File: src/rtl/ext_bus_pkg.sv
// Shared definitions for the external-bus responder: register map, TCTRL bit
// positions and the bus handshake states.
package ext_bus_pkg;

  localparam logic [10:0] LED_ADDR    = 11'h400;
  localparam logic [10:0] TLOAD_ADDR  = 11'h402;
  localparam logic [10:0] TCTRL_ADDR  = 11'h404;
  localparam logic [10:0] TSTAT_ADDR  = 11'h406;
  localparam logic [10:0] TCOUNT_ADDR = 11'h408;

  localparam int TCTRL_EN   = 0;
  localparam int TCTRL_IE   = 1;
  localparam int TCTRL_AUTO = 2;

  typedef enum logic [1:0] {
    ST_IDLE,
    ST_WAIT,
    ST_ACK,
    ST_RECOVER
  } bus_state_e;

endpackage

File: src/rtl/ext_bus_timer.sv
// 16-bit interval timer: down counter with one-shot or auto-reload expiry,
// sticky EXP flag and a registered interrupt.
module ext_bus_timer #(
  parameter int DATA_W = 16
) (
  input  logic              clk,
  input  logic              rst_n,
  input  logic              tctrl_wr,
  input  logic              en_wdata,
  input  logic              exp_clr,
  input  logic              ie,
  input  logic              auto_reload,
  input  logic [DATA_W-1:0] tload,
  output logic [DATA_W-1:0] tcount,
  output logic              exp_flag,
  output logic              en,
  output logic              irq
);

  logic expire;
  logic en_rise;

  assign expire  = en && (tcount == '0);
  assign en_rise = tctrl_wr && en_wdata && !en;

  always_ff @(posedge clk or negedge rst_n) begin
    if (!rst_n) begin
      tcount   <= '0;
      exp_flag <= 1'b0;
      en       <= 1'b0;
      irq      <= 1'b0;
    end else begin
      // One-shot expiry wins over a simultaneous EN write; otherwise the write lands.
      if (expire && !auto_reload) en <= 1'b0;
      else if (tctrl_wr)          en <= en_wdata;

      if (en_rise || (expire && auto_reload)) tcount <= tload;
      else if (en && (tcount != '0))          tcount <= tcount - 1'b1;

      if (expire)       exp_flag <= 1'b1;
      else if (exp_clr) exp_flag <= 1'b0;

      irq <= exp_flag && ie;
    end
  end

endmodule

File: src/rtl/ext_bus_responder.sv
// Bridge-side responder: decodes external-bus transactions, serves a 256x16
// RAM plus LED/timer registers, and acknowledges after WAIT_CYCLES wait states.
module ext_bus_responder
  import ext_bus_pkg::*;
#(
  parameter int ADDR_W      = 11,
  parameter int DATA_W      = 16,
  parameter int WAIT_CYCLES = 1
) (
  input  logic              clk_clk,
  input  logic              reset_reset_n,
  input  logic              bus_enable,
  input  logic [ADDR_W-1:0] address,
  input  logic [1:0]        byte_enable,
  input  logic              rw,
  input  logic [DATA_W-1:0] write_data,
  output logic              acknowledge,
  output logic [DATA_W-1:0] read_data,
  output logic              irq,
  output logic [9:0]        ledr
);

  localparam logic [3:0] WAIT_LOAD = (WAIT_CYCLES > 0) ? 4'(WAIT_CYCLES - 1) : 4'd0;

  bus_state_e        state, state_next;
  logic [3:0]        wait_cnt;
  logic [ADDR_W-1:0] addr_q;
  logic              rw_q;
  logic [1:0]        be_q;
  logic [DATA_W-1:0] wdata_q;

  logic [9:0]        led;
  logic [DATA_W-1:0] tload;
  logic              ie, auto_reload;
  logic [DATA_W-1:0] tcount;
  logic              exp_flag, en;

  logic [DATA_W-1:0] ram [256];
  logic [DATA_W-1:0] rdata;
  logic [ADDR_W-1:0] word_addr;
  logic [7:0]        ram_idx;
  logic              ram_hit, start, commit;
  logic              tctrl_wr, exp_clr;

  assign start     = (state == ST_IDLE) && bus_enable;
  assign commit    = (state == ST_ACK) && !rw_q;
  assign word_addr = addr_q & ~ADDR_W'(1);
  assign ram_hit   = (word_addr[ADDR_W-1:ADDR_W-2] == 2'b00);
  assign ram_idx   = word_addr[8:1];
  assign tctrl_wr  = commit && (word_addr == ADDR_W'(TCTRL_ADDR)) && be_q[0];
  assign exp_clr   = commit && (word_addr == ADDR_W'(TSTAT_ADDR)) && be_q[0] && wdata_q[0];

  always_ff @(posedge clk_clk or negedge reset_reset_n) begin
    if (!reset_reset_n) state <= ST_IDLE;
    else                state <= state_next;
  end

  always_comb begin
    state_next = state;
    case (state)
      ST_IDLE:    if (bus_enable) state_next = (WAIT_CYCLES == 0) ? ST_ACK : ST_WAIT;
      ST_WAIT:    if (wait_cnt == 4'd0) state_next = ST_ACK;
      ST_ACK:     state_next = ST_RECOVER;
      ST_RECOVER: state_next = ST_IDLE;
      default:    state_next = ST_IDLE;
    endcase
  end

  always_ff @(posedge clk_clk or negedge reset_reset_n) begin
    if (!reset_reset_n) begin
      wait_cnt <= 4'd0;
      addr_q   <= '0;
      rw_q     <= 1'b0;
      be_q     <= 2'b00;
      wdata_q  <= '0;
    end else if (start) begin
      wait_cnt <= WAIT_LOAD;
      addr_q   <= address;
      rw_q     <= rw;
      be_q     <= byte_enable;
      wdata_q  <= write_data;
    end else if ((state == ST_WAIT) && (wait_cnt != 4'd0)) begin
      wait_cnt <= wait_cnt - 4'd1;
    end
  end

  // Register bank; writes land on the edge that ends the ACK cycle.
  always_ff @(posedge clk_clk or negedge reset_reset_n) begin
    if (!reset_reset_n) begin
      led         <= '0;
      tload       <= '0;
      ie          <= 1'b0;
      auto_reload <= 1'b0;
    end else if (commit) begin
      if (word_addr == ADDR_W'(LED_ADDR)) begin
        if (be_q[0]) led[7:0] <= wdata_q[7:0];
        if (be_q[1]) led[9:8] <= wdata_q[9:8];
      end
      if (word_addr == ADDR_W'(TLOAD_ADDR)) begin
        if (be_q[0]) tload[7:0]        <= wdata_q[7:0];
        if (be_q[1]) tload[DATA_W-1:8] <= wdata_q[DATA_W-1:8];
      end
      if ((word_addr == ADDR_W'(TCTRL_ADDR)) && be_q[0]) begin
        ie          <= wdata_q[TCTRL_IE];
        auto_reload <= wdata_q[TCTRL_AUTO];
      end
    end
  end

  always_ff @(posedge clk_clk) begin
    if (commit && ram_hit) begin
      if (be_q[0]) ram[ram_idx][7:0]        <= wdata_q[7:0];
      if (be_q[1]) ram[ram_idx][DATA_W-1:8] <= wdata_q[DATA_W-1:8];
    end
  end

  // Combinational read so the ACK cycle sees pre-write contents.
  always_comb begin
    rdata = '0;
    if (ram_hit) begin
      rdata = ram[ram_idx];
    end else begin
      case (word_addr)
        ADDR_W'(LED_ADDR):    rdata = DATA_W'(led);
        ADDR_W'(TLOAD_ADDR):  rdata = tload;
        ADDR_W'(TCTRL_ADDR):  rdata = DATA_W'({auto_reload, ie, en});
        ADDR_W'(TSTAT_ADDR):  rdata = DATA_W'(exp_flag);
        ADDR_W'(TCOUNT_ADDR): rdata = tcount;
        default:              rdata = '0;
      endcase
    end
  end

  ext_bus_timer #(.DATA_W(DATA_W)) u_timer (
    .clk         (clk_clk),
    .rst_n       (reset_reset_n),
    .tctrl_wr    (tctrl_wr),
    .en_wdata    (wdata_q[TCTRL_EN]),
    .exp_clr     (exp_clr),
    .ie          (ie),
    .auto_reload (auto_reload),
    .tload       (tload),
    .tcount      (tcount),
    .exp_flag    (exp_flag),
    .en          (en),
    .irq         (irq)
  );

  assign acknowledge = (state == ST_ACK);
  assign read_data   = (state == ST_ACK) ? rdata : '0;
  assign ledr        = led;

endmodule
File: config.mk
export PLATFORM = ihp-sg13g2
export DESIGN_NAME = ext_bus_responder
export DESIGN_NICKNAME = d
export VERILOG_FILES = /design/src/rtl/ext_bus_pkg.sv /design/src/rtl/ext_bus_timer.sv /design/src/rtl/ext_bus_responder.sv
export SDC_FILE = /design/constraint.sdc
export NUM_CORES = 2
export LEC_CHECK = 0
export ABC_AREA = 1
export BUFFER_PORTS_ARGS = -buffer_cell sg13g2_buf_2
export CAP_MARGIN = 20
export CORE_ASPECT_RATIO = 0.8
export CORE_MARGIN = 18
export CORE_UTILIZATION = 45
export CTS_CLUSTER_SIZE = 7
export DETAILED_ROUTE_END_ITERATION = 6
export GPL_ROUTABILITY_DRIVEN = 0
export PLACE_DENSITY = 0.74
export SETUP_SLACK_MARGIN = 0.4
export SYNTH_ARGS = -nofsm -noshare
export SYNTH_HDL_FRONTEND = slang
export SYNTH_SLANG_ARGS = --single-unit
export TNS_END_PERCENT = 100
File: constraint.sdc
create_clock -name clk_clk -period 3 [get_ports clk_clk]
set_input_delay 0.15 -clock clk_clk [delete_from_list [all_inputs] [get_ports clk_clk]]
set_output_delay 0.15 -clock clk_clk [all_outputs]
set_load 0.02 [all_outputs]
File: ihp-sg13g2_excerpts/config.mk
# Some lines of ihp-sg13g2/config.mk
# A value set with ?= is a default, which the design's own settings replace.
export DONT_USE_CELLS += \
sg13g2_lgcp_1 \
sg13g2_sighold \
sg13g2_slgcp_1 \
sg13g2_dfrbp_2
export CORE_MARGIN ?= 17.5
export PLACE_DENSITY ?= 0.65
export MIN_ROUTING_LAYER    ?= Metal2
export MAX_ROUTING_LAYER    ?= Metal5
File: ihp-sg13g2_excerpts/tech.lef
# Some lines of ihp-sg13g2/lef/sg13g2_tech.lef
LAYER Metal2
  TYPE ROUTING ;
  DIRECTION VERTICAL ;
  PITCH 0.48 ;
  WIDTH 0.20 ;
END Metal2
LAYER Metal3
  TYPE ROUTING ;
  DIRECTION HORIZONTAL ;
  PITCH 0.42 ;
  WIDTH 0.20 ;
END Metal3
LAYER Metal4
  TYPE ROUTING ;
  DIRECTION VERTICAL ;
  PITCH 0.48 ;
  WIDTH 0.20 ;
END Metal4
LAYER Metal5
  TYPE ROUTING ;
  DIRECTION HORIZONTAL ;
  PITCH 0.42 ;
  WIDTH 0.20 ;
END Metal5
# Some lines of ihp-sg13g2/lef/sg13g2_stdcell.lef
SITE CoreSite
  CLASS CORE ;
  SIZE 0.48 BY 3.78 ;
END CoreSite
File: ihp-sg13g2_excerpts/setRC.tcl
# Some lines of ihp-sg13g2/setRC.tcl
# Resistance in kohm and capacitance in pF, per um of wire. Final timing uses extracted values instead.
set_layer_rc -layer Metal2 -resistance 2.53519E-03 -capacitance 1.69121E-04
set_layer_rc -layer Metal3 -resistance 1.54329E-03 -capacitance 1.82832E-04
set_layer_rc -layer Metal4 -resistance 6.31424E-04 -capacitance 1.66454E-04
set_layer_rc -layer Metal5 -resistance 6.84051E-04 -capacitance 8.57431E-05
set_wire_rc -signal -resistance 2.07259E-03 -capacitance 1.73072E-04
set_wire_rc -clock -resistance 2.48603E-03 -capacitance 1.44812E-04
File: ihp-sg13g2_excerpts/cells.lib
/* Excerpt of the cell library that the flow read, with its values unchanged. Cells: for some kinds
   of gate, the type with the most total area after synthesis. It also covers part of the worst
   setup path after synthesis. Delay tables are given for some arcs of that path, cut to the rows
   and columns near its slews and loads. Further tables are examples, with their first few index
   points only. Everything else is left out. */
/* ihp-sg13g2/lib/sg13g2_stdcell_typ_1p20V_25C.lib */
library (sg13g2_stdcell_typ_1p20V_25C) {
  delay_model : table_lookup;
  capacitive_load_unit (1,pf);
  leakage_power_unit : "1pW";
  time_unit : "1ns";
  voltage_unit : "1V";
  nom_temperature : 25;
  nom_voltage : 1.2;
  operating_conditions (sg13g2_stdcell_typ_1p20V_25C) {
    process : 1;
    temperature : 25;
    voltage : 1.2;
  }
  power_lut_template (POWER_7x7ds1) {
    variable_1 : input_transition_time;
    variable_2 : total_output_net_capacitance;
  }
  lu_table_template (TIMING_DELAY_7x7ds1) {
    variable_1 : input_net_transition;
    variable_2 : total_output_net_capacitance;
  }
  power_lut_template (passive_POWER_7x1ds1) {
    variable_1 : input_transition_time;
  }
  cell (sg13g2_buf_4) {
    area : 14.5152;
    pin (X) {
      direction : "output";
      function : "A";
      timing () {
        related_pin : "A";
        timing_sense : positive_unate;
        timing_type : combinational;
        cell_fall (TIMING_DELAY_7x7ds1) {
          index_1 ("0.0186, 0.0966");
          index_2 ("0.001, 0.0936, 0.156");
          values ( \
            "0.0624446, 0.126646, 0.162059", \
            "0.0998451, 0.165055, 0.200625" \
          );
        }
      }
    }
    pin (A) {
      direction : "input";
      capacitance : 0.00370215;
      rise_capacitance : 0.0038592;
      fall_capacitance : 0.00354511;
    }
  }
  cell (sg13g2_dfrbpq_1) {
    area : 48.9888;
    cell_leakage_power : 510.516;
    pin (Q) {
      direction : "output";
      function : "IQ";
      timing () {
        related_pin : "CLK";
        timing_sense : non_unate;
        timing_type : rising_edge;
        cell_fall (TIMING_DELAY_7x7ds1) {
          index_1 ("0.0186, 0.0966, 0.174");
          index_2 ("0.001, 0.0234");
          values ( \
            "0.154285, 0.209118", \
            "0.191894, 0.246853", \
            "0.217177, 0.272107" \
          );
        }
      }
    }
    pin (CLK) {
      direction : "input";
      capacitance : 0.00276968;
      rise_capacitance : 0.00296935;
      fall_capacitance : 0.00253673;
      internal_power () {
        rise_power (passive_POWER_7x1ds1) {
          index_1 ("0.0186, 0.0966, 0.174");
          values ( \
            "0.0110468, 0.0106605, 0.0106869" \
          );
        }
      }
    }
    pin (D) {
      direction : "input";
      capacitance : 0.00141962;
      rise_capacitance : 0.00140953;
      fall_capacitance : 0.00142972;
    }
    pin (RESET_B) {
      direction : "input";
      capacitance : 0.00508666;
      rise_capacitance : 0.00509659;
      fall_capacitance : 0.00507838;
    }
    ff (IQ,IQN) {
      clear : "RESET_B'";
      clocked_on : "CLK";
      next_state : "D";
    }
  }
  cell (sg13g2_nand2_1) {
    area : 7.2576;
    cell_leakage_power : 81.2456;
    pin (Y) {
      direction : "output";
      function : "!(A*B)";
    }
    pin (A) {
      direction : "input";
      capacitance : 0.00288593;
      rise_capacitance : 0.00292764;
      fall_capacitance : 0.00284422;
    }
    pin (B) {
      direction : "input";
      capacitance : 0.00297812;
      rise_capacitance : 0.00309603;
      fall_capacitance : 0.0028602;
    }
  }
  cell (sg13g2_nand2_2) {
    area : 10.8864;
    pin (Y) {
      direction : "output";
      function : "!(A*B)";
      timing () {
        related_pin : "A";
        timing_sense : negative_unate;
        timing_type : combinational;
        cell_fall (TIMING_DELAY_7x7ds1) {
          index_1 ("0.0186, 0.0966");
          index_2 ("0.001, 0.0468");
          values ( \
            "0.027759, 0.128487", \
            "0.0486642, 0.169885" \
          );
        }
      }
    }
    pin (A) {
      direction : "input";
      capacitance : 0.00559162;
      rise_capacitance : 0.00568422;
      fall_capacitance : 0.00549903;
    }
    pin (B) {
      direction : "input";
      capacitance : 0.00571313;
      rise_capacitance : 0.00595231;
      fall_capacitance : 0.00547395;
    }
  }
  cell (sg13g2_nand3_1) {
    area : 9.072;
    pin (Y) {
      direction : "output";
      function : "!(A*B*C)";
      timing () {
        related_pin : "A";
        timing_sense : negative_unate;
        timing_type : combinational;
        cell_rise (TIMING_DELAY_7x7ds1) {
          index_1 ("0.0186, 0.0966");
          index_2 ("0.001, 0.0234");
          values ( \
            "0.0256186, 0.0893872", \
            "0.0492942, 0.132368" \
          );
        }
      }
    }
    pin (A) {
      direction : "input";
      capacitance : 0.00287977;
      rise_capacitance : 0.00291574;
      fall_capacitance : 0.0028438;
    }
    pin (B) {
      direction : "input";
      capacitance : 0.00300949;
      rise_capacitance : 0.00311491;
      fall_capacitance : 0.00290407;
    }
    pin (C) {
      direction : "input";
      capacitance : 0.00297917;
      rise_capacitance : 0.00310025;
      fall_capacitance : 0.00285809;
    }
  }
  cell (sg13g2_nand4_1) {
    area : 10.8864;
    pin (Y) {
      direction : "output";
      function : "!(A*B*C*D)";
      timing () {
        related_pin : "A";
        timing_sense : negative_unate;
        timing_type : combinational;
        cell_fall (TIMING_DELAY_7x7ds1) {
          index_1 ("0.0186, 0.0966, 0.174");
          index_2 ("0.001, 0.0234");
          values ( \
            "0.0571422, 0.23621", \
            "0.0832838, 0.269501", \
            "0.101703, 0.302745" \
          );
        }
      }
    }
    pin (A) {
      direction : "input";
      capacitance : 0.00287103;
      rise_capacitance : 0.00290247;
      fall_capacitance : 0.00283958;
    }
    pin (B) {
      direction : "input";
      capacitance : 0.00301034;
      rise_capacitance : 0.00310698;
      fall_capacitance : 0.00291369;
    }
    pin (C) {
      direction : "input";
      capacitance : 0.00302907;
      rise_capacitance : 0.00313842;
      fall_capacitance : 0.00291972;
    }
    pin (D) {
      direction : "input";
      capacitance : 0.00299934;
      rise_capacitance : 0.00312127;
      fall_capacitance : 0.00287742;
    }
  }
  cell (sg13g2_nor3_2) {
    area : 16.3296;
    pin (Y) {
      direction : "output";
      function : "!(A+B+C)";
      timing () {
        related_pin : "C";
        timing_sense : negative_unate;
        timing_type : combinational;
        cell_rise (TIMING_DELAY_7x7ds1) {
          index_1 ("0.0186, 0.0966");
          index_2 ("0.001, 0.0468");
          values ( \
            "0.0462979, 0.253526", \
            "0.0695274, 0.282839" \
          );
        }
      }
    }
    pin (A) {
      direction : "input";
      capacitance : 0.00575969;
      rise_capacitance : 0.00569391;
      fall_capacitance : 0.00582547;
    }
    pin (B) {
      direction : "input";
      capacitance : 0.0057518;
      rise_capacitance : 0.00575015;
      fall_capacitance : 0.00575344;
    }
    pin (C) {
      direction : "input";
      capacitance : 0.00557185;
      rise_capacitance : 0.00574315;
      fall_capacitance : 0.00540054;
    }
  }
  cell (sg13g2_o21ai_1) {
    area : 9.072;
    cell_leakage_power : 126.64;
    pin (Y) {
      direction : "output";
      function : "!((A1+A2)*B1)";
      internal_power () {
        related_pin : "B1";
        rise_power (POWER_7x7ds1) {
          index_1 ("0.0186, 0.0966");
          index_2 ("0.001, 0.0234, 0.039");
          values ( \
            "0.00172614, 0.00224959, 0.00224182", \
            "0.00156982, 0.00200902, 0.00204874" \
          );
        }
      }
    }
    pin (A1) {
      direction : "input";
      capacitance : 0.00337155;
      rise_capacitance : 0.00346418;
      fall_capacitance : 0.00327892;
    }
    pin (A2) {
      direction : "input";
      capacitance : 0.0033406;
      rise_capacitance : 0.00352754;
      fall_capacitance : 0.00315366;
    }
    pin (B1) {
      direction : "input";
      capacitance : 0.00320963;
      rise_capacitance : 0.00329962;
      fall_capacitance : 0.00311964;
    }
  }
}
The excerpt's cells in the synthesized netlist
{ "synth_cell_usage": {"columns": ["cell", "n", "area_um2"], "rows": [
  ["dfrbpq_1", 4178, 204675.2],
  ["o21ai_1", 4229, 38365.5],
  ["nand2_1", 5037, 36556.5],
  ["nand3_1", 42, 381.0],
  ["nand2_2", 32, 348.4],
  ["buf_4", 19, 275.8],
  ["nand4_1", 5, 54.4],
  ["nor3_2", 3, 49.0],
  ["types not in the excerpt (26)", 6157, 56999.7],
  ["all cells", 19702, 337705.5]
]} }

Slew, load and delay along the worst setup path after synthesis
OpenSTA, ideal clock, no wires.
{ "synth_path_start": {"kind": "register -> register", "launch_clk_at_ns": 0.0000} }
{ "synth_path_arcs": {"columns": ["cell", "pins", "edge_in_out", "input_transition_ns", "load_cap_pF", "cell_delay_ns"], "rows": [
  ["dfrbpq_1", "CLK->Q", "rise->fall", 0.0000, 0.0168, 0.1839],
  ["buf_16", "A->X", "fall->fall", 0.0597, 0.0203, 0.0861],
  ["nor2_2", "A->Y", "fall->rise", 0.0212, 0.0109, 0.0699],
  ["nand4_1", "A->Y", "rise->fall", 0.0631, 0.0036, 0.0929],
  ["buf_4", "A->X", "fall->fall", 0.0834, 0.0161, 0.1041],
  ["nor3_2", "C->Y", "fall->rise", 0.0295, 0.0139, 0.1083],
  ["nand4_1", "A->Y", "rise->fall", 0.1236, 0.0036, 0.1114],
  ["buf_4", "A->X", "fall->fall", 0.0924, 0.0161, 0.1084],
  ["nor3_2", "C->Y", "fall->rise", 0.0298, 0.0140, 0.1087],
  ["nand3_1", "A->Y", "rise->fall", 0.1257, 0.0036, 0.0931],
  ["buf_4", "A->X", "fall->fall", 0.0720, 0.0182, 0.1001],
  ["nor3_2", "C->Y", "fall->rise", 0.0306, 0.0059, 0.0723],
  ["nand3_1", "A->Y", "rise->fall", 0.0767, 0.0036, 0.0794],
  ["buf_4", "A->X", "fall->fall", 0.0638, 0.0338, 0.1071],
  ["nand2_2", "A->Y", "fall->rise", 0.0415, 0.0087, 0.0382],
  ["buf_8", "A->X", "rise->rise", 0.0338, 0.0290, 0.0742],
  ["buf_16", "A->X", "rise->rise", 0.0286, 0.0568, 0.0719],
  ["nand2_2", "A->Y", "rise->fall", 0.0284, 0.0028, 0.0346],
  ["nand3_1", "A->Y", "fall->rise", 0.0240, 0.0057, 0.0409],
  ["nand2_2", "A->Y", "rise->fall", 0.0466, 0.0014, 0.0363]
]} }
{ "synth_capture": {"arrival_ns": 1.7218, "t_required_ns": 2.8812, "slack_ns": 1.1594} }

==> metrics.md <==
| Metric | Value |
|---|---|
| Worst Skew | 0.0366 ns |
| Pre-CTS setup slack | -0.464 ns |
| Syn Inst Count | 19,700 |
| Total power | 163 mW |
| Port bufs | 59 |
| Reported leakage power | 23,000 nW |
| R2R Setup Slk | 0.32 ns |
| Crit path kind | flop to output port |
| Area grow syn2layout | 25.1% |
| Status | finished, violations left |
| Total CTS buffers | 734 |
| Util after Layout | 56.6% |
| Share of the synthesized area in the top cell type | 60.6% |
| Slew Viols, Final | 0 |
| # setup viols final | 16 |
| Drt initial violations | 12,900 |
| Clk sinks | 4,178 |
| Vias in the first global route | 162,000 |
| Peak fanout along the critical path | 8 |
| Metal2 wire length | 387,000 um |
| Req. time, crit path | 2.85 ns |
| Ports | 61 |
| Fill cells | 38,100 |
| Initial antenna violation count | 12 |
| Most frequently used flop master after synthesis | dfrbpq_1 |
| CTS root buf | buf_16 |
| GRT overflow | 0 |
| Placeable Area | 747,000 um^2 |
| Final #Nets | 26,000 |
| Final std cells w/o fill | 26,100 |
| Synth top cells by count | 5,037 x nand2_1, 4,229 x o21ai_1, 4,178 x dfrbpq_1 |
| CP max-delay cell | o21ai_1 |
| Wire per inst | 35.2 um |
| Least-Margin Pin Slew | 0.738 ns |
| Hold path endpoint | addr_q[6] |
| Max-fanout violation count | 11 |
| Post-Syn Area | 338,000 um^2 |
| CTS tree | built |
| Hold Crit Class | input port to flop |
| WL final | 918,000 um |
| Top post-synthesis cells by area | dfrbpq_1 61%, o21ai_1 11%, nand2_1 11% |
| Worst slew margin relative to its limit | 70.6% |
| Final TNS setup | -3.06 ns |
| Clk slew on worst S/H paths | 0.02 ns |
| Tap cell count | 0 |
| Area after DPL | 380,000 um^2 |
| Post-DP HPWL | 714,000 um |
| Worst setup margin | -0.274 ns |
| Seq cells post-synth | 4,178 |
| Drt first pass iters | 6 |
| Num rows | 204 |
| Initial core utilization | 45.2% |
| Sequential share of the synthesized area | 60.6% |
| Fmax achieved | 0.305 GHz |
| Most common cell in the netlist | nand2_1 |
| VDD IR-drop max | 21.0 mV |
| Worst R2R Start | addr_q[3] |
| Avg Cell Area, Syn | 17.1 um^2 |
| Largest net degree at the start of global routing | 17 |
| Cells on Worst Hold Path | 4 |
| Dpl cells | 25,100 |
| # DRC | 0 |
| Delay of the slowest cell on the worst path | 0.43 ns |
| Die ar. | 815,000 um^2 |
| Die Wd | 1000 um |
| Period utilization | 109% |
| MaxCap Viol Count | 0 |
| Total routing usage reported by global routing | 13.7% |
| CTS HTree Levels | 7 |
| WL Metal4 | 58,600 um |
| Synth area leader | dfrbpq_1 |
| First-pass GRT wire length | 1,300,000 um |
| Crit path DAT | 3.12 ns |
| Hold_sp | address[6] |
| Share of cells above drive strength 1 | 9.34% |
| Worst hold margin | 0.248 ns |
| Post-route ant nets | 0 |
| Clock latency at the later pin of the worst-skew pair | 0.54 ns |
| PD cells | 385 nW/um^2 |
| Crit start category | flop |
| R2R depth | 11 |
| Via/cell ratio | 6.39 |
| RR Endpoint | ram[27][7] |
| Post-route design area | 423,000 um^2 |
| WL Metal3 | 463,000 um |
| Syn. warnings | 1 |
| CP Capture Type | output port |
| Failing checks | max-fanout violations, negative setup slack |
| Via count | 166,000 |
| RSZ-0062 raised after global routing | true |
| Crit-path cells | nand2_2, inv_4, buf_16, buf_2, buf_8, buf_1, a22oi_1, a21oi_1, or3_1, o21ai_1, nand2_2, nor3_2, nand2_2, nor2_2, nor2_2, buf_8, nor2b_1, nor2_1, buf_2 |
| Clock Tree Buf Depth | 4 |
| Crit path time final | 3.27 ns |
| Yosys cell types | 34 |
| Most used cell, CP | nand2_2 |
| Hold Fails Final Rpt | 0 |
| Die Height | 811 um |
## routing by layer
layer | share of wire (%) | GRT usage (%)
Metal2 | 42 | 28.1
Metal3 | 50 | 25.7
Metal4 | 6.4 | 0.831
Metal5 | 0.94 | 0.362
## cell usage in the layout, fill, tap and decap left out, types with 42 or more instances in the layout
cell	synthesis	layout
nand2_2	32	188
tiehi	1	4096
nand2_1	5037	4881
buf_8	4	160
nor2_1	453	357
nand3_1	42	42
nor4_1	166	84
dlygate4sd3_1	0	69
a21oi_1	819	729
a22oi_1	2199	2199
buf_16	3	832
dfrbpq_1	4178	4176
buf_1	1336	2538
o21ai_1	4229	4229
a21oi_2	0	90
buf_4	19	298
nor4_2	0	82
inv_1	88	75
buf_2	929	635
nor2_2	3	99
## worst max-delay path by stage
stage,startpoint,to,slack [ns],depth (start not counted)
2_1_floorplan,u_timer.tcount[0],u_timer.tcount[5],1.16,19
5_1_grt,addr_q[2],read_data[9],-0.64,22
6_report,addr_q[2],read_data[3],-0.27,19
4_1_cts,addr_q[2],read_data[3],-0.53,21
3_3_place_gp,addr_q[2],read_data[5],-0.56,18
3_5_place_dp,addr_q[2],read_data[5],-0.46,18
## worst max-delay path: cells and delay by family, from the launching register on
family	cells	cell delay (ns)
AO/OA/AOI/OAI	3	0.66
flip-flops	1	0.22
buffers and inverters	7	0.70
AND/OR/NAND/NOR	9	0.98
## cells by family after synthesis
| family | share of synthesized area (%) |
|---|---|
| xor+xnor | 0.0387 |
| simple gates | 12.9 |
| buf+inv | 5.67 |
| other cells | 0.00215 |
| mux | 0.0376 |
| flops | 60.6 |
| compound gates | 20.7 |
## state kept, by name, indices dropped and copies added (netlist names), 2 cells and up
signal,cells
ram,4096
tload,16
state,2
ledr,10
wait_cnt,4
be_q,2
addr_q,10
wdata_q,16
u_timer.tcount,16
## timing repair
item,CTS,global route
endpoints found under the setup margin,2004,1413
hold endpoints to repair,53,0
setup buffers,28,29
pin swaps,160,186
hold buffers,69,0
gates resized for setup,527,463
## final cells by class
type | instances | area [um^2] | area share, %
Clock inverter | 1 | 5.44 | 0.00129
Inverter | 91 | 544 | 0.129
Tie cell | 4096 | 29700 | 7.03
Sequential cell | 4178 | 205000 | 48.4
Clock buffer | 777 | 35200 | 8.34
Antenna cell | 20 | 109 | 0.0258
Multi-Input combinational cell | 13100 | 116000 | 27.5
Timing Repair Buffer | 3755 | 35900 | 8.49
## report_power, final
| part | switching [mW] | internal (mW) |
|---|---|---|
| combinational | 21.6 | 7.91 |
| clock | 18.4 | 37.5 |
| sequential | 0.394 | 76.9 |
| total | 40.4 | 122 |
(Power assumes the default switching activity.)
